===== config.mk =====
export PLATFORM = ihp-sg13g2
export DESIGN_NAME = mem_arbiter_flat
export DESIGN_NICKNAME = d
export VERILOG_FILES = /design/src/rtl/lc3b_types.sv /design/src/rtl/mem_arbiter_if.sv /design/src/rtl/mem_arbiter.sv /design/src/flat_wrapper.sv
export SDC_FILE = /design/constraint.sdc
export NUM_CORES = 1
export LEC_CHECK = 0
export BUFFER_PORTS_ARGS = -buffer_cell sg13g2_buf_2
export CORE_AREA = 18 18 225 228
export CTS_BUF_LIST = sg13g2_buf_8
export DETAILED_ROUTE_END_ITERATION = 8
export DIE_AREA = 0 0 243 246
export GPL_TIMING_DRIVEN = 1
export PLACE_DENSITY = 0.42
export SKIP_LAST_GASP = 1
export SLEW_MARGIN = 10
export SYNTH_ARGS = -nofsm -noshare
export SYNTH_HDL_FRONTEND = slang
export SYNTH_SLANG_ARGS = --single-unit

===== constraint.sdc =====
create_clock -name clk -period 1.2 [get_ports clk]
set_clock_uncertainty 0.2 [all_clocks]
set_input_delay 0.18 -clock clk [delete_from_list [all_inputs] [get_ports clk]]
set_output_delay 0.18 -clock clk [all_outputs]
set_load 0.03 [all_outputs]

===== src/rtl/lc3b_types.sv =====
// rtl/lc3b_types.sv - shared LC-3b word/cacheline types and arbiter state encoding
package lc3b_types;

    typedef logic [15:0]  lc3b_word;
    typedef logic [127:0] lc3b_cacheline;

    typedef enum logic [1:0] {
        IDLE    = 2'd0,
        SERVE_I = 2'd1,
        SERVE_D = 2'd2
    } arb_state_t;

endpackage


===== src/rtl/mem_arbiter_if.sv =====
// rtl/mem_arbiter_if.sv - I-cache/D-cache request bus and eviction-buffer bus seen by the arbiter
interface mem_arbiter_if;
    import lc3b_types::*;

    logic          i_mem_read;
    lc3b_word      i_mem_address;
    logic          i_mem_resp;
    lc3b_cacheline i_mem_rdata;

    logic          d_mem_read;
    logic          d_mem_write;
    lc3b_word      d_mem_address;
    lc3b_cacheline d_mem_wdata;
    logic          d_mem_resp;
    lc3b_cacheline d_mem_rdata;

    logic          buf_mem_read;
    logic          buf_mem_write;
    lc3b_word      buf_mem_address;
    lc3b_cacheline buf_mem_wdata;
    logic          buf_mem_resp;
    lc3b_cacheline buf_mem_rdata;

    // Caches and eviction buffer together, as seen from outside the arbiter.
    modport master (
        output i_mem_read, i_mem_address,
        output d_mem_read, d_mem_write, d_mem_address, d_mem_wdata,
        output buf_mem_resp, buf_mem_rdata,
        input  i_mem_resp, i_mem_rdata, d_mem_resp, d_mem_rdata,
        input  buf_mem_read, buf_mem_write, buf_mem_address, buf_mem_wdata
    );

    modport slave (
        input  i_mem_read, i_mem_address,
        input  d_mem_read, d_mem_write, d_mem_address, d_mem_wdata,
        input  buf_mem_resp, buf_mem_rdata,
        output i_mem_resp, i_mem_rdata, d_mem_resp, d_mem_rdata,
        output buf_mem_read, buf_mem_write, buf_mem_address, buf_mem_wdata
    );

endinterface


===== src/rtl/mem_arbiter.sv =====
// rtl/mem_arbiter.sv - I/D cache arbiter onto the eviction buffer; ARB_RR_EN selects round-robin over fixed D>I priority
module mem_arbiter
    import lc3b_types::*;
#(
    parameter int STALL_CNT_W = 16
) (
    input  logic                   clk,
    input  logic                   rst_n,
    mem_arbiter_if.slave           bus,
    output logic [STALL_CNT_W-1:0] stall_count
);

    arb_state_t state;
    logic       i_pend;
    logic       d_pend;
    logic       grant_d;
    logic       other_waiting;

    assign i_pend = bus.i_mem_read;
    assign d_pend = bus.d_mem_read | bus.d_mem_write;

`ifdef ARB_RR_EN
    logic last_d;

    // On contention the requester not served last wins; otherwise whoever asks.
    assign grant_d = d_pend & (~i_pend | ~last_d);
`else
    assign grant_d = d_pend;
`endif

    assign other_waiting = ((state == SERVE_I) & d_pend) |
                           ((state == SERVE_D) & i_pend);

    always_ff @(posedge clk or negedge rst_n) begin
        if (!rst_n) begin
            state       <= IDLE;
            stall_count <= '0;
`ifdef ARB_RR_EN
            last_d      <= 1'b0;
`endif
        end else begin
            case (state)
                IDLE: begin
                    if (grant_d) begin
                        state  <= SERVE_D;
`ifdef ARB_RR_EN
                        last_d <= 1'b1;
`endif
                    end else if (i_pend) begin
                        state  <= SERVE_I;
`ifdef ARB_RR_EN
                        last_d <= 1'b0;
`endif
                    end
                end
                SERVE_I, SERVE_D: begin
                    // Completion always returns through IDLE so the requester can drop its request.
                    if (bus.buf_mem_resp)
                        state <= IDLE;
                end
                default: state <= IDLE;
            endcase

            if (other_waiting && (stall_count != '1))
                stall_count <= stall_count + 1'b1;
        end
    end

    always_comb begin
        bus.buf_mem_read    = 1'b0;
        bus.buf_mem_write   = 1'b0;
        bus.buf_mem_address = '0;
        bus.buf_mem_wdata   = '0;
        bus.i_mem_resp      = 1'b0;
        bus.d_mem_resp      = 1'b0;
        case (state)
            SERVE_I: begin
                bus.buf_mem_read    = bus.i_mem_read;
                bus.buf_mem_address = bus.i_mem_address;
                bus.i_mem_resp      = bus.buf_mem_resp;
            end
            SERVE_D: begin
                // A simultaneous read+write from the D-cache is treated as a write.
                bus.buf_mem_write   = bus.d_mem_write;
                bus.buf_mem_read    = bus.d_mem_read & ~bus.d_mem_write;
                bus.buf_mem_address = bus.d_mem_address;
                bus.buf_mem_wdata   = bus.d_mem_wdata;
                bus.d_mem_resp      = bus.buf_mem_resp;
            end
            default: ;
        endcase
    end

    assign bus.i_mem_rdata = bus.buf_mem_rdata;
    assign bus.d_mem_rdata = bus.buf_mem_rdata;

endmodule


===== src/flat_wrapper.sv =====
// flat-port wrapper written by rule: the top's interface ports become plain ports
module mem_arbiter_flat import lc3b_types::*;
#(
    parameter int STALL_CNT_W = 16
)
  (clk, rst_n, stall_count, bus_i_mem_read, bus_i_mem_address, bus_d_mem_read, bus_d_mem_write, bus_d_mem_address, bus_d_mem_wdata, bus_buf_mem_resp, bus_buf_mem_rdata, bus_i_mem_resp, bus_i_mem_rdata, bus_d_mem_resp, bus_d_mem_rdata, bus_buf_mem_read, bus_buf_mem_write, bus_buf_mem_address, bus_buf_mem_wdata);
  mem_arbiter_if bus_i ();
  input  logic clk;
  input  logic rst_n;
  output logic [STALL_CNT_W-1:0] stall_count;
  input wire logic [$bits(bus_i.i_mem_read)-1:0] bus_i_mem_read;
  input wire logic [$bits(bus_i.i_mem_address)-1:0] bus_i_mem_address;
  input wire logic [$bits(bus_i.d_mem_read)-1:0] bus_d_mem_read;
  input wire logic [$bits(bus_i.d_mem_write)-1:0] bus_d_mem_write;
  input wire logic [$bits(bus_i.d_mem_address)-1:0] bus_d_mem_address;
  input wire logic [$bits(bus_i.d_mem_wdata)-1:0] bus_d_mem_wdata;
  input wire logic [$bits(bus_i.buf_mem_resp)-1:0] bus_buf_mem_resp;
  input wire logic [$bits(bus_i.buf_mem_rdata)-1:0] bus_buf_mem_rdata;
  output wire logic [$bits(bus_i.i_mem_resp)-1:0] bus_i_mem_resp;
  output wire logic [$bits(bus_i.i_mem_rdata)-1:0] bus_i_mem_rdata;
  output wire logic [$bits(bus_i.d_mem_resp)-1:0] bus_d_mem_resp;
  output wire logic [$bits(bus_i.d_mem_rdata)-1:0] bus_d_mem_rdata;
  output wire logic [$bits(bus_i.buf_mem_read)-1:0] bus_buf_mem_read;
  output wire logic [$bits(bus_i.buf_mem_write)-1:0] bus_buf_mem_write;
  output wire logic [$bits(bus_i.buf_mem_address)-1:0] bus_buf_mem_address;
  output wire logic [$bits(bus_i.buf_mem_wdata)-1:0] bus_buf_mem_wdata;
  assign bus_i.i_mem_read = bus_i_mem_read;
  assign bus_i.i_mem_address = bus_i_mem_address;
  assign bus_i.d_mem_read = bus_d_mem_read;
  assign bus_i.d_mem_write = bus_d_mem_write;
  assign bus_i.d_mem_address = bus_d_mem_address;
  assign bus_i.d_mem_wdata = bus_d_mem_wdata;
  assign bus_i.buf_mem_resp = bus_buf_mem_resp;
  assign bus_i.buf_mem_rdata = bus_buf_mem_rdata;
  assign bus_i_mem_resp = bus_i.i_mem_resp;
  assign bus_i_mem_rdata = bus_i.i_mem_rdata;
  assign bus_d_mem_resp = bus_i.d_mem_resp;
  assign bus_d_mem_rdata = bus_i.d_mem_rdata;
  assign bus_buf_mem_read = bus_i.buf_mem_read;
  assign bus_buf_mem_write = bus_i.buf_mem_write;
  assign bus_buf_mem_address = bus_i.buf_mem_address;
  assign bus_buf_mem_wdata = bus_i.buf_mem_wdata;
  mem_arbiter #(.STALL_CNT_W(STALL_CNT_W)) u_core (.clk(clk), .rst_n(rst_n), .bus(bus_i), .stall_count(stall_count));
endmodule

==> results of run 1 <==
## logic make-up after synthesis
| family | share of synthesized area, % |
|---|---|
| AOI/OAI and AO/OA | 6.30 |
| and+or+nand+nor | 32.3 |
| muxes | 1.74 |
| xor gates and xnor gates | 1.40 |
| buffers and inverters | 41.3 |
| DFF | 17.0 |
## state kept, by name (all words and copies together) (netlist names)
register	cells
u_core.state	2
u_core.stall_count	16
## cells in the final DEF, fill, tap and decap left out, types with 2 or more instances in the layout
cell,synthesis,layout
and2_2,0,58
nand2_1,3,2
mux2_1,5,5
and2_1,137,79
nor2b_1,3,2
nor2b_2,1,2
dfrbpq_2,0,10
inv_1,20,22
nand2b_1,5,4
a22oi_1,19,19
and3_1,3,3
xor2_1,4,4
a21oi_1,6,6
buf_8,1,166
nor3_2,0,2
dfrbpq_1,18,8
nor2_1,3,2
nand3_1,7,7
buf_16,0,25
buf_1,273,42
o21ai_1,6,6
nor4_2,1,5
buf_2,2,193
nand4_1,6,6
## per-stage QoR
stage	hold slack (ns)	instance area (um2)	TNS [ns]	power [mW]
finish	0.0314	10500	-19.91	5.60
CTS	0.0234	9210	-22.63	4.99
detailed placement	0.0834	7140	-16.62	3.63
global route	0.0260	10500	-32.90	5.84
floorplan	0.0770	5310	-6.69	2.98
global placement	0.0880	7130	-13.74	3.64
## power by group through the flow
stage               Sequential (mW)  Clock, mW  Combinational, mW
detailed placement             1.06          0               2.57
global placement               1.05          0               2.59
CTS                            1.05      0.499               3.44
floorplan                      1.20          0               1.78
finish                         1.05      0.490               4.06
global route                   1.06      0.524               4.26
## Yosys cell counts
library cell	instances
nor2_1	3
and2_1	137
xnor2_1	1
buf_2	2
o21ai_1	6
a22oi_1	19
buf_4	1
dfrbpq_1	18
nand3b_1	1
nand2_1	3
nand3_1	7
a21o_1	1
a21oi_1	6
nor2b_1	3
or2_1	1
buf_8	1
nor3_1	3
nor4_2	1
nor4_1	4
and3_1	3
nand2b_1	5
xor2_1	4
mux2_1	5
nor2b_2	1
buf_1	273
and4_1	2
inv_1	20
nand4_1	6
## how the worst max path moves through the flow
stage | start | end | slack [ns] | cells past startpoint
floorplan | u_core.state[1] | bus_buf_mem_wdata[10] | -0.07 | 5
global placement | u_core.state[1] | bus_buf_mem_wdata[76] | -0.16 | 6
detailed placement | u_core.state[1] | bus_buf_mem_wdata[6] | -0.30 | 7
CTS | u_core.state[1] | bus_buf_mem_address[5] | -0.21 | 7
global route | u_core.state[1] | bus_buf_mem_wdata[29] | -0.28 | 7
finish | u_core.state[1] | bus_buf_mem_wdata[33] | -0.19 | 7
## final cells by class
| cell class | count | area (um2) | share of cell area [%] |
|---|---|---|---|
| Sequential cell | 18 | 900 | 8.57 |
| Multi-Input combinational cell | 222 | 2360 | 22.4 |
| Clock inverter | 3 | 16.3 | 0.155 |
| Clock buffer | 5 | 118 | 1.12 |
| Inverter | 20 | 111 | 1.05 |
| Timing Repair Buffer | 422 | 7000 | 66.7 |
## metal layers
metal | global-route usage (%) | vias to the layer above | share of wire, %
Metal1 | - | 1740 | -
Metal2 | 11.8 | 1970 | 48
Metal3 | 10.7 | 118 | 48
Metal4 | 0.652 | 6 | 3.3
Metal5 | 0 | - | 0.36
## repair_timing
action	in CTS	in global routing
resized for setup	250	149
pin swaps	84	69
cloned	0	0
setup buffers	7	13
hold buffers	0	0
setup endpoints to repair	164	164
==> impl_metrics.ini, run 1 <==
[outcome]
status = finished, violations left
failed_checks = setup timing

[clocking]
tritoncts = done
cts-root-buf = buf_8
clock_sinks = 18
clk_latency_ns = 0.14
clk_pin_slew_ns = 0.03
cts_buffers = 5
cts_max_path_buffers = 2
cts-htree-levels = 2

[place]
gp_congestion = 0.541
dp_hpwl_um = 24300
dp_slack_ns = -0.295
place_inst = 666
io_buffers = 329

[sta]
worstMarginPinSlew_ns = 0.216
setup_viol = 158
final.period_utilization_pct = 116
finalHoldViolCount = 0
drv_slew = 0
final.setup.worst_slack_ns = -0.192
drv_fanout = 0
period_needed_ns = 1.39
relSlewSlack_pct = 91.4
clock.fmax_mhz = 718
rsz0062_at_grt = yes

[floorplan]
coreArea_mm2 = 0.0429
initial_core_util_pct = 12.1
die_h_um = 246
die_w_um = 243
pin_count = 714
nWellTaps = 0
rows = 55
die_area_mm2 = 0.0598

[detailed_routing]
metal2Wirelength_um = 14000
vias = 3834
firstDrtPassIters = 4
drtIter0Drc = 205
antenna_left = 0
route.detailed.drc = 0
vias_per_cell = 5.56
wl_per_cell_um = 42.3
metal4_wirelength_um = 961
wirelength_um = 29200
dr_wl_metal3_um = 14100

[layout]
drive_above_1_share_pct = 67.7
fin_util_pct = 24.5
diodes = 0
num-fill-cells = 2964
area_growth_pct = 102
layout.cells.non_filler = 690
nNetsFinal = 983

[pwr]
switching_power_mw = 1.94
p_leak_nw = 2180
peakVddDrop_mv = 8.57
clkPwrFrac_pct = 8.7
powerDensity_mw_per_mm2 = 533
p_int_mw = 3.66
seqPwrFrac_pct = 18.7
combPwrFrac_pct = 72.5
switching_share_pct = 34.6

[critical_path]
critPathArrivalTime_ns = 1.01
end_kind = output pin
crit_type = flop to output pin
rrSetupSlack_ns = -0.13
path_max_fanout = 6
crit_family = buffers and inverters
cp.buffers_inverters = 5
timing.rr.start = u_core.state[1]
crit_top_cell = buf_16
worstPathCellList = nor2b_2, buf_8, buf_16, buf_16, buf_16, and2_1, buf_8
slowest_stage = dfrbpq_1
critPathMaxStageDelay_ns = 0.18
cp-start-kind = flop
crit_required_ns = 0.82
reg2reg_to = u_core.stall_count[14]
reg2reg_depth = 6

[grt]
grt_pass1_wl_um = 37500
antenna_found_initial = 0
grt.total_usage_pct = 5.78
overflow = 0
grt_pass1_vias = 4172
grt_max_degree = 9

[synthesis]
avgSynthCellArea_um2 = 9.69
synth.area.top_cells = buf_1, and2_1, dfrbpq_1
yosys.area.top_type_share_pct = 38.1
ys_ff_latch = 18
synth_top_cell_by_area = buf_1
synth_cell_types = 28
syn_area_mm2 = 0.00520
synthCells = 537
yosysSeqAreaShare_pct = 17.0
yosysWarnings = 1
syn_nets = 831

[hold_path]
hp-class = primary input to async pin

[run]
timing.max_cap.violations = 0
Power figures use the tool's default switching activity.
==> inputs of run 2 (changes only) <==
==> constraint.sdc (replaced) <==
create_clock -name clk -period 1.2 [get_ports clk]
set_clock_uncertainty 0.2 [all_clocks]
set_input_delay 0.12 -clock clk [delete_from_list [all_inputs] [get_ports clk]]
set_output_delay 0.12 -clock clk [all_outputs]
set_load 0.03 [all_outputs]
==> run 2 against run 1 <==
  * The flow still finishes with violations (setup timing)
  * Flip-flop and latch count unchanged
  * Utilization decreased by 1.3 points
  * Final cell count decreased by 2.3%
  * Combinational power decreased by 5.9%
  * Global-route usage increased by 0.66 points
  * First-iteration DRC count decreased by 1.5%
  * Power decreased by 4.3%
  * Clock-buffer cell count unchanged
  * Largest cell class unchanged
==> impl_metrics.ini, run 2 (same netlist as run 1, synthesis figures left out) <==
[sta]
relSlewSlack_pct = 90.2
final.period_utilization_pct = 110
clock.fmax_mhz = 758
drv_fanout = 0
finalHoldViolCount = 0
period_needed_ns = 1.32
worstMarginPinSlew_ns = 0.246
final.setup.worst_slack_ns = -0.119
drv_slew = 0
rsz0062_at_grt = yes
hold_slack_ns = 0.0400
setup_viol = 145
fin_tns_setup_ns = -9.41

[clocking]
cts_buffers = 5
cts-root-buf = buf_8
cts-htree-levels = 2
tritoncts = done
clk_pin_slew_ns = 0.03
clock_sinks = 18
cts_max_path_buffers = 2
clk_latency_ns = 0.14

[layout]
largest_reg_flops = 16
layout_common_cells = buf_2, buf_8, and2_1, buf_1, inv_1
top_regs = u_core.stall_count (16), u_core.state (2)
layout.cells.non_filler = 674
fin_area_mm2 = 0.00996
fin_util_pct = 23.2
area_growth_pct = 91.5
final_common_cell = buf_2
diodes = 0
regMostFlops = u_core.stall_count
drive_above_1_share_pct = 62.6
nNetsFinal = 967

[detailed_routing]
wirelength_um = 31900
antenna_left = 0
route.detailed.drc = 0
firstDrtPassIters = 4
vias_per_cell = 5.44
vias = 3668
wl_per_cell_um = 47.4
drtIter0Drc = 202

[critical_path]
cp-start-kind = flop
crit_type = flop to flop
path_max_fanout = 8
critPathArrivalTime_ns = 1.15
crit_required_ns = 1.03
slowest_stage = mux2_1
crit_family = simple AND/OR/NAND/NOR gates
critPathMaxStageDelay_ns = 0.20
end_kind = flop
worstPathCellList = nor2b_2, buf_1, a22oi_1, buf_4, nor4_2, mux2_1
cp.buffers_inverters = 2

[floorplan]
initial_core_util_pct = 12.1
coreArea_mm2 = 0.0429
die_h_um = 246
die_area_mm2 = 0.0598
pin_count = 714
die_w_um = 243
rows = 55
nWellTaps = 0

[outcome]
status = finished, violations left
failed_checks = setup timing

[grt]
overflow = 0
grt_pass1_wl_um = 40400
grt_pass1_vias = 3885
grt_max_degree = 9
antenna_found_initial = 0
grt.total_usage_pct = 6.43

[hold_path]
hp-class = primary input to output pin

[place]
place_inst = 658
dp_slack_ns = -0.157
dp_hpwl_um = 28100
gp_congestion = 0.549
io_buffers = 329
post_dp_cell_area_mm2 = 0.00690

[run]
timing.max_cap.violations = 0

[pwr]
power.total_mw = 5.36
p_leak_nw = 2200
powerDensity_mw_per_mm2 = 538
peakVddDrop_mv = 4.03
run 2: cell types whose count changed in the layout (fill, tap and decap cells not counted), sizes merged:
cell / delta
buf: -17
dlygate4sd3: +1
run 2: path summary, 6_finish.rpt:
kind                                        startpoint                      to  slack [ns]  depth (start not counted)
worst max-delay path                   u_core.state[1]  u_core.stall_count[14]       -0.12                          6
worst min-delay path             bus_buf_mem_rdata[81]     bus_i_mem_rdata[81]        0.04                          0
worst max register to register         u_core.state[1]  u_core.stall_count[14]       -0.12                          6
worst min register to register  u_core.stall_count[13]  u_core.stall_count[13]        0.10                          1
max in group asynchronous                        rst_n   u_core.stall_count[5]        0.17                          3
min in group asynchronous                        rst_n   u_core.stall_count[1]        0.32                          2
run 2: repair_timing:
action	in CTS	in global routing
hold buffers	1	0
setup buffers	6	1
setup endpoints to repair	155	164
endpoints found under the hold margin	2	0
pin swaps	59	74
resized for setup	286	91
run 2: cell type report:
cell class	count	area (um2)
Fill cell	2982	32900
Timing Repair Buffer	406	6570
Multi-Input combinational cell	222	2240
Sequential cell	18	904
Clock buffer	5	118
Inverter	20	111
Clock inverter	3	16.3
run 2: per-layer routing:
layer   wire [um]  global-route usage, %  up-vias
Metal2      15300                   13.7     1839
Metal4        756                  0.538        8
Metal5        239                  0.193        -
Metal1          -                      -     1714
Metal3      15600                   11.5      107
run 2: where the power goes:
part	switching, mW	total [mW]	internal [mW]
sequential	0.0536	1.05	0.999
clock	0.170	0.486	0.314
combinational	1.66	3.82	2.16
==> inputs of run 3 (changes only) <==
--- a/config.mk
+++ b/config.mk
@@ -6,12 +6,13 @@
 export NUM_CORES = 1
 export LEC_CHECK = 0
 export BUFFER_PORTS_ARGS = -buffer_cell sg13g2_buf_2
-export CORE_AREA = 18 18 225 228
+export CELL_PAD_IN_SITES_DETAIL_PLACEMENT = 1
+export CELL_PAD_IN_SITES_GLOBAL_PLACEMENT = 2
+export CORE_MARGIN = 18
+export CORE_UTILIZATION = 10
 export CTS_BUF_LIST = sg13g2_buf_8
 export DETAILED_ROUTE_END_ITERATION = 8
-export DIE_AREA = 0 0 243 246
-export GPL_TIMING_DRIVEN = 1
-export PLACE_DENSITY = 0.42
+export PLACE_DENSITY = 0.85
 export SKIP_LAST_GASP = 1
 export SLEW_MARGIN = 10
 export SYNTH_ARGS = -nofsm -noshare
==> run 3 against run 2 <==
  * The flow still finishes with violations (setup timing)
  * Critical path depth increased by 1
  * Highest routed layer unchanged
  * Flip-flop and latch count did not move
  * Via count is 0.79% higher
  * Hold slack got worse by 0.017 ns
  * Sequential share of layout area is 0.11 points lower
  * Register-to-register slack gained 0.03 ns
  * Fmax fell by 1.3%
  * Combinational power up 4%
==> impl_metrics.ini, run 3 (same netlist as run 1, synthesis figures left out) <==
[layout]
area_growth_pct = 93.5
largest_reg_flops = 16
drive_above_1_share_pct = 64.7
fin_util_pct = 19.5
diodes = 0
final_common_cell = buf_2
layout_common_cells = buf_2, buf_8, and2_1, buf_1, and2_2
top_regs = u_core.stall_count (16), u_core.state (2)
nNetsFinal = 972
layout.cells.non_filler = 679
regMostFlops = u_core.stall_count

[outcome]
failed_checks = setup timing
status = finished, violations left

[critical_path]
end_kind = output pin
critPathMaxStageDelay_ns = 0.18
crit_type = flop to output pin
crit_top_cell = buf_8
path_max_fanout = 7
worstPathCellList = nor2b_2, buf_8, buf_16, buf_8, buf_1, and2_1, buf_4
crit_required_ns = 0.88
critPathArrivalTime_ns = 1.02
cp-start-kind = flop
slowest_stage = dfrbpq_2

[floorplan]
rows = 60
die_area_mm2 = 0.0697
coreArea_mm2 = 0.0516
pin_count = 714
die_w_um = 264
die_h_um = 264
initial_core_util_pct = 10.1
nWellTaps = 0

[hold_path]
hp-class = primary input to async pin

[sta]
drv_fanout = 0
final.setup.worst_slack_ns = -0.137
rsz0062_at_grt = yes
setup_viol = 159
hold_slack_ns = 0.0235
relSlewSlack_pct = 89.3
period_needed_ns = 1.34
finalHoldViolCount = 0
final.period_utilization_pct = 111
drv_slew = 0
worstMarginPinSlew_ns = 0.268
clock.fmax_mhz = 748

[grt]
overflow = 0
grt.busiest_layer = Metal2
metal4_usage_pct = 0.422
use_metal2_pct = 13.3
grt_pass1_wl_um = 43500
antenna_found_initial = 0
grtUsagemetal3_pct = 10.4
grt_pass1_vias = 4020
grt.total_usage_pct = 5.96
grt_max_degree = 9

[clocking]
cts_buffers = 5
clk_latency_ns = 0.14
tritoncts = done
clk_pin_slew_ns = 0.03
cts-root-buf = buf_8
cts-htree-levels = 2
cts_max_path_buffers = 2
clock_sinks = 18

[pwr]
p_leak_nw = 2680
peakVddDrop_mv = 3.54
powerDensity_mw_per_mm2 = 546
power.total_mw = 5.49

[place]
dp_hpwl_um = 30300
place_inst = 661
gp_congestion = 0.561
io_buffers = 329
dp_slack_ns = -0.234

[detailed_routing]
vias_per_cell = 5.44
antenna_left = 0
vias = 3697
wl_per_cell_um = 51.3
metal2Wirelength_um = 17800
route.detailed.drc = 0
drtIter0Drc = 142
metal4_wirelength_um = 534
wirelength_um = 34800
dr_wl_metal3_um = 16500
firstDrtPassIters = 4

[run]
timing.max_cap.violations = 0
-- run 3: area by class of cell --
cell class              count  area, um2
clock inverters             3       16.3
clock buffers               5        118
multi-input cells         222       2300
inverters                  20        114
repair buffers            411       6620
flip-flops and latches     18        902
fillers                  3844      41500
-- run 3: repair_timing --
item	CTS	global route
setup buffers	4	7
pin swaps	83	40
setup endpoints to repair	163	164
cloned	0	0
gates resized for setup	284	103
hold buffers	0	0
-- run 3: per-layer routing --
| layer | vias up | share of wire, % |
|---|---|---|
| Metal2 | 1899 | 51 |
| Metal5 | - | 0.0029 |
| Metal3 | 74 | 47 |
| Metal4 | 2 | 1.5 |
| Metal1 | 1722 | - |
-- run 3: final timing paths --
path | from | to | slack (ns) | cells past startpoint
hold reg to reg | u_core.stall_count[7] | u_core.stall_count[7] | 0.12 | 2
setup / recovery | u_core.state[1] | bus_buf_mem_wdata[73] | -0.14 | 7
max in group asynchronous | rst_n | u_core.state[0] | 0.56 | 2
min in group clk | bus_buf_mem_rdata[48] | bus_i_mem_rdata[48] | 0.04 | 0
setup reg to reg | u_core.state[1] | u_core.stall_count[13] | -0.09 | 7
hold / removal | rst_n | u_core.stall_count[15] | 0.02 | 1
-- run 3: power breakdown --
group | switching (mW) | internal (mW) | total [mW]
combinational | 1.74 | 2.22 | 3.96
clock | 0.175 | 0.314 | 0.491
sequential | 0.0408 | 0.999 | 1.04
-- run 3: critical path: cells and delay by family, from the launching register on --
kind	cells	cell delay (ns)
buffers and inverters	5	0.46
AND/OR/NAND/NOR	2	0.22
flip-flops	1	0.18
-- run 3: through the flow --
stage	TNS, ns	instance area [um2]
after floorplan	0	5230
after global placement	-20.64	6920
after detailed placement	-22.63	6920
after CTS	-22.24	9290
after global routing	-27.37	10100
final	-14.15	10100
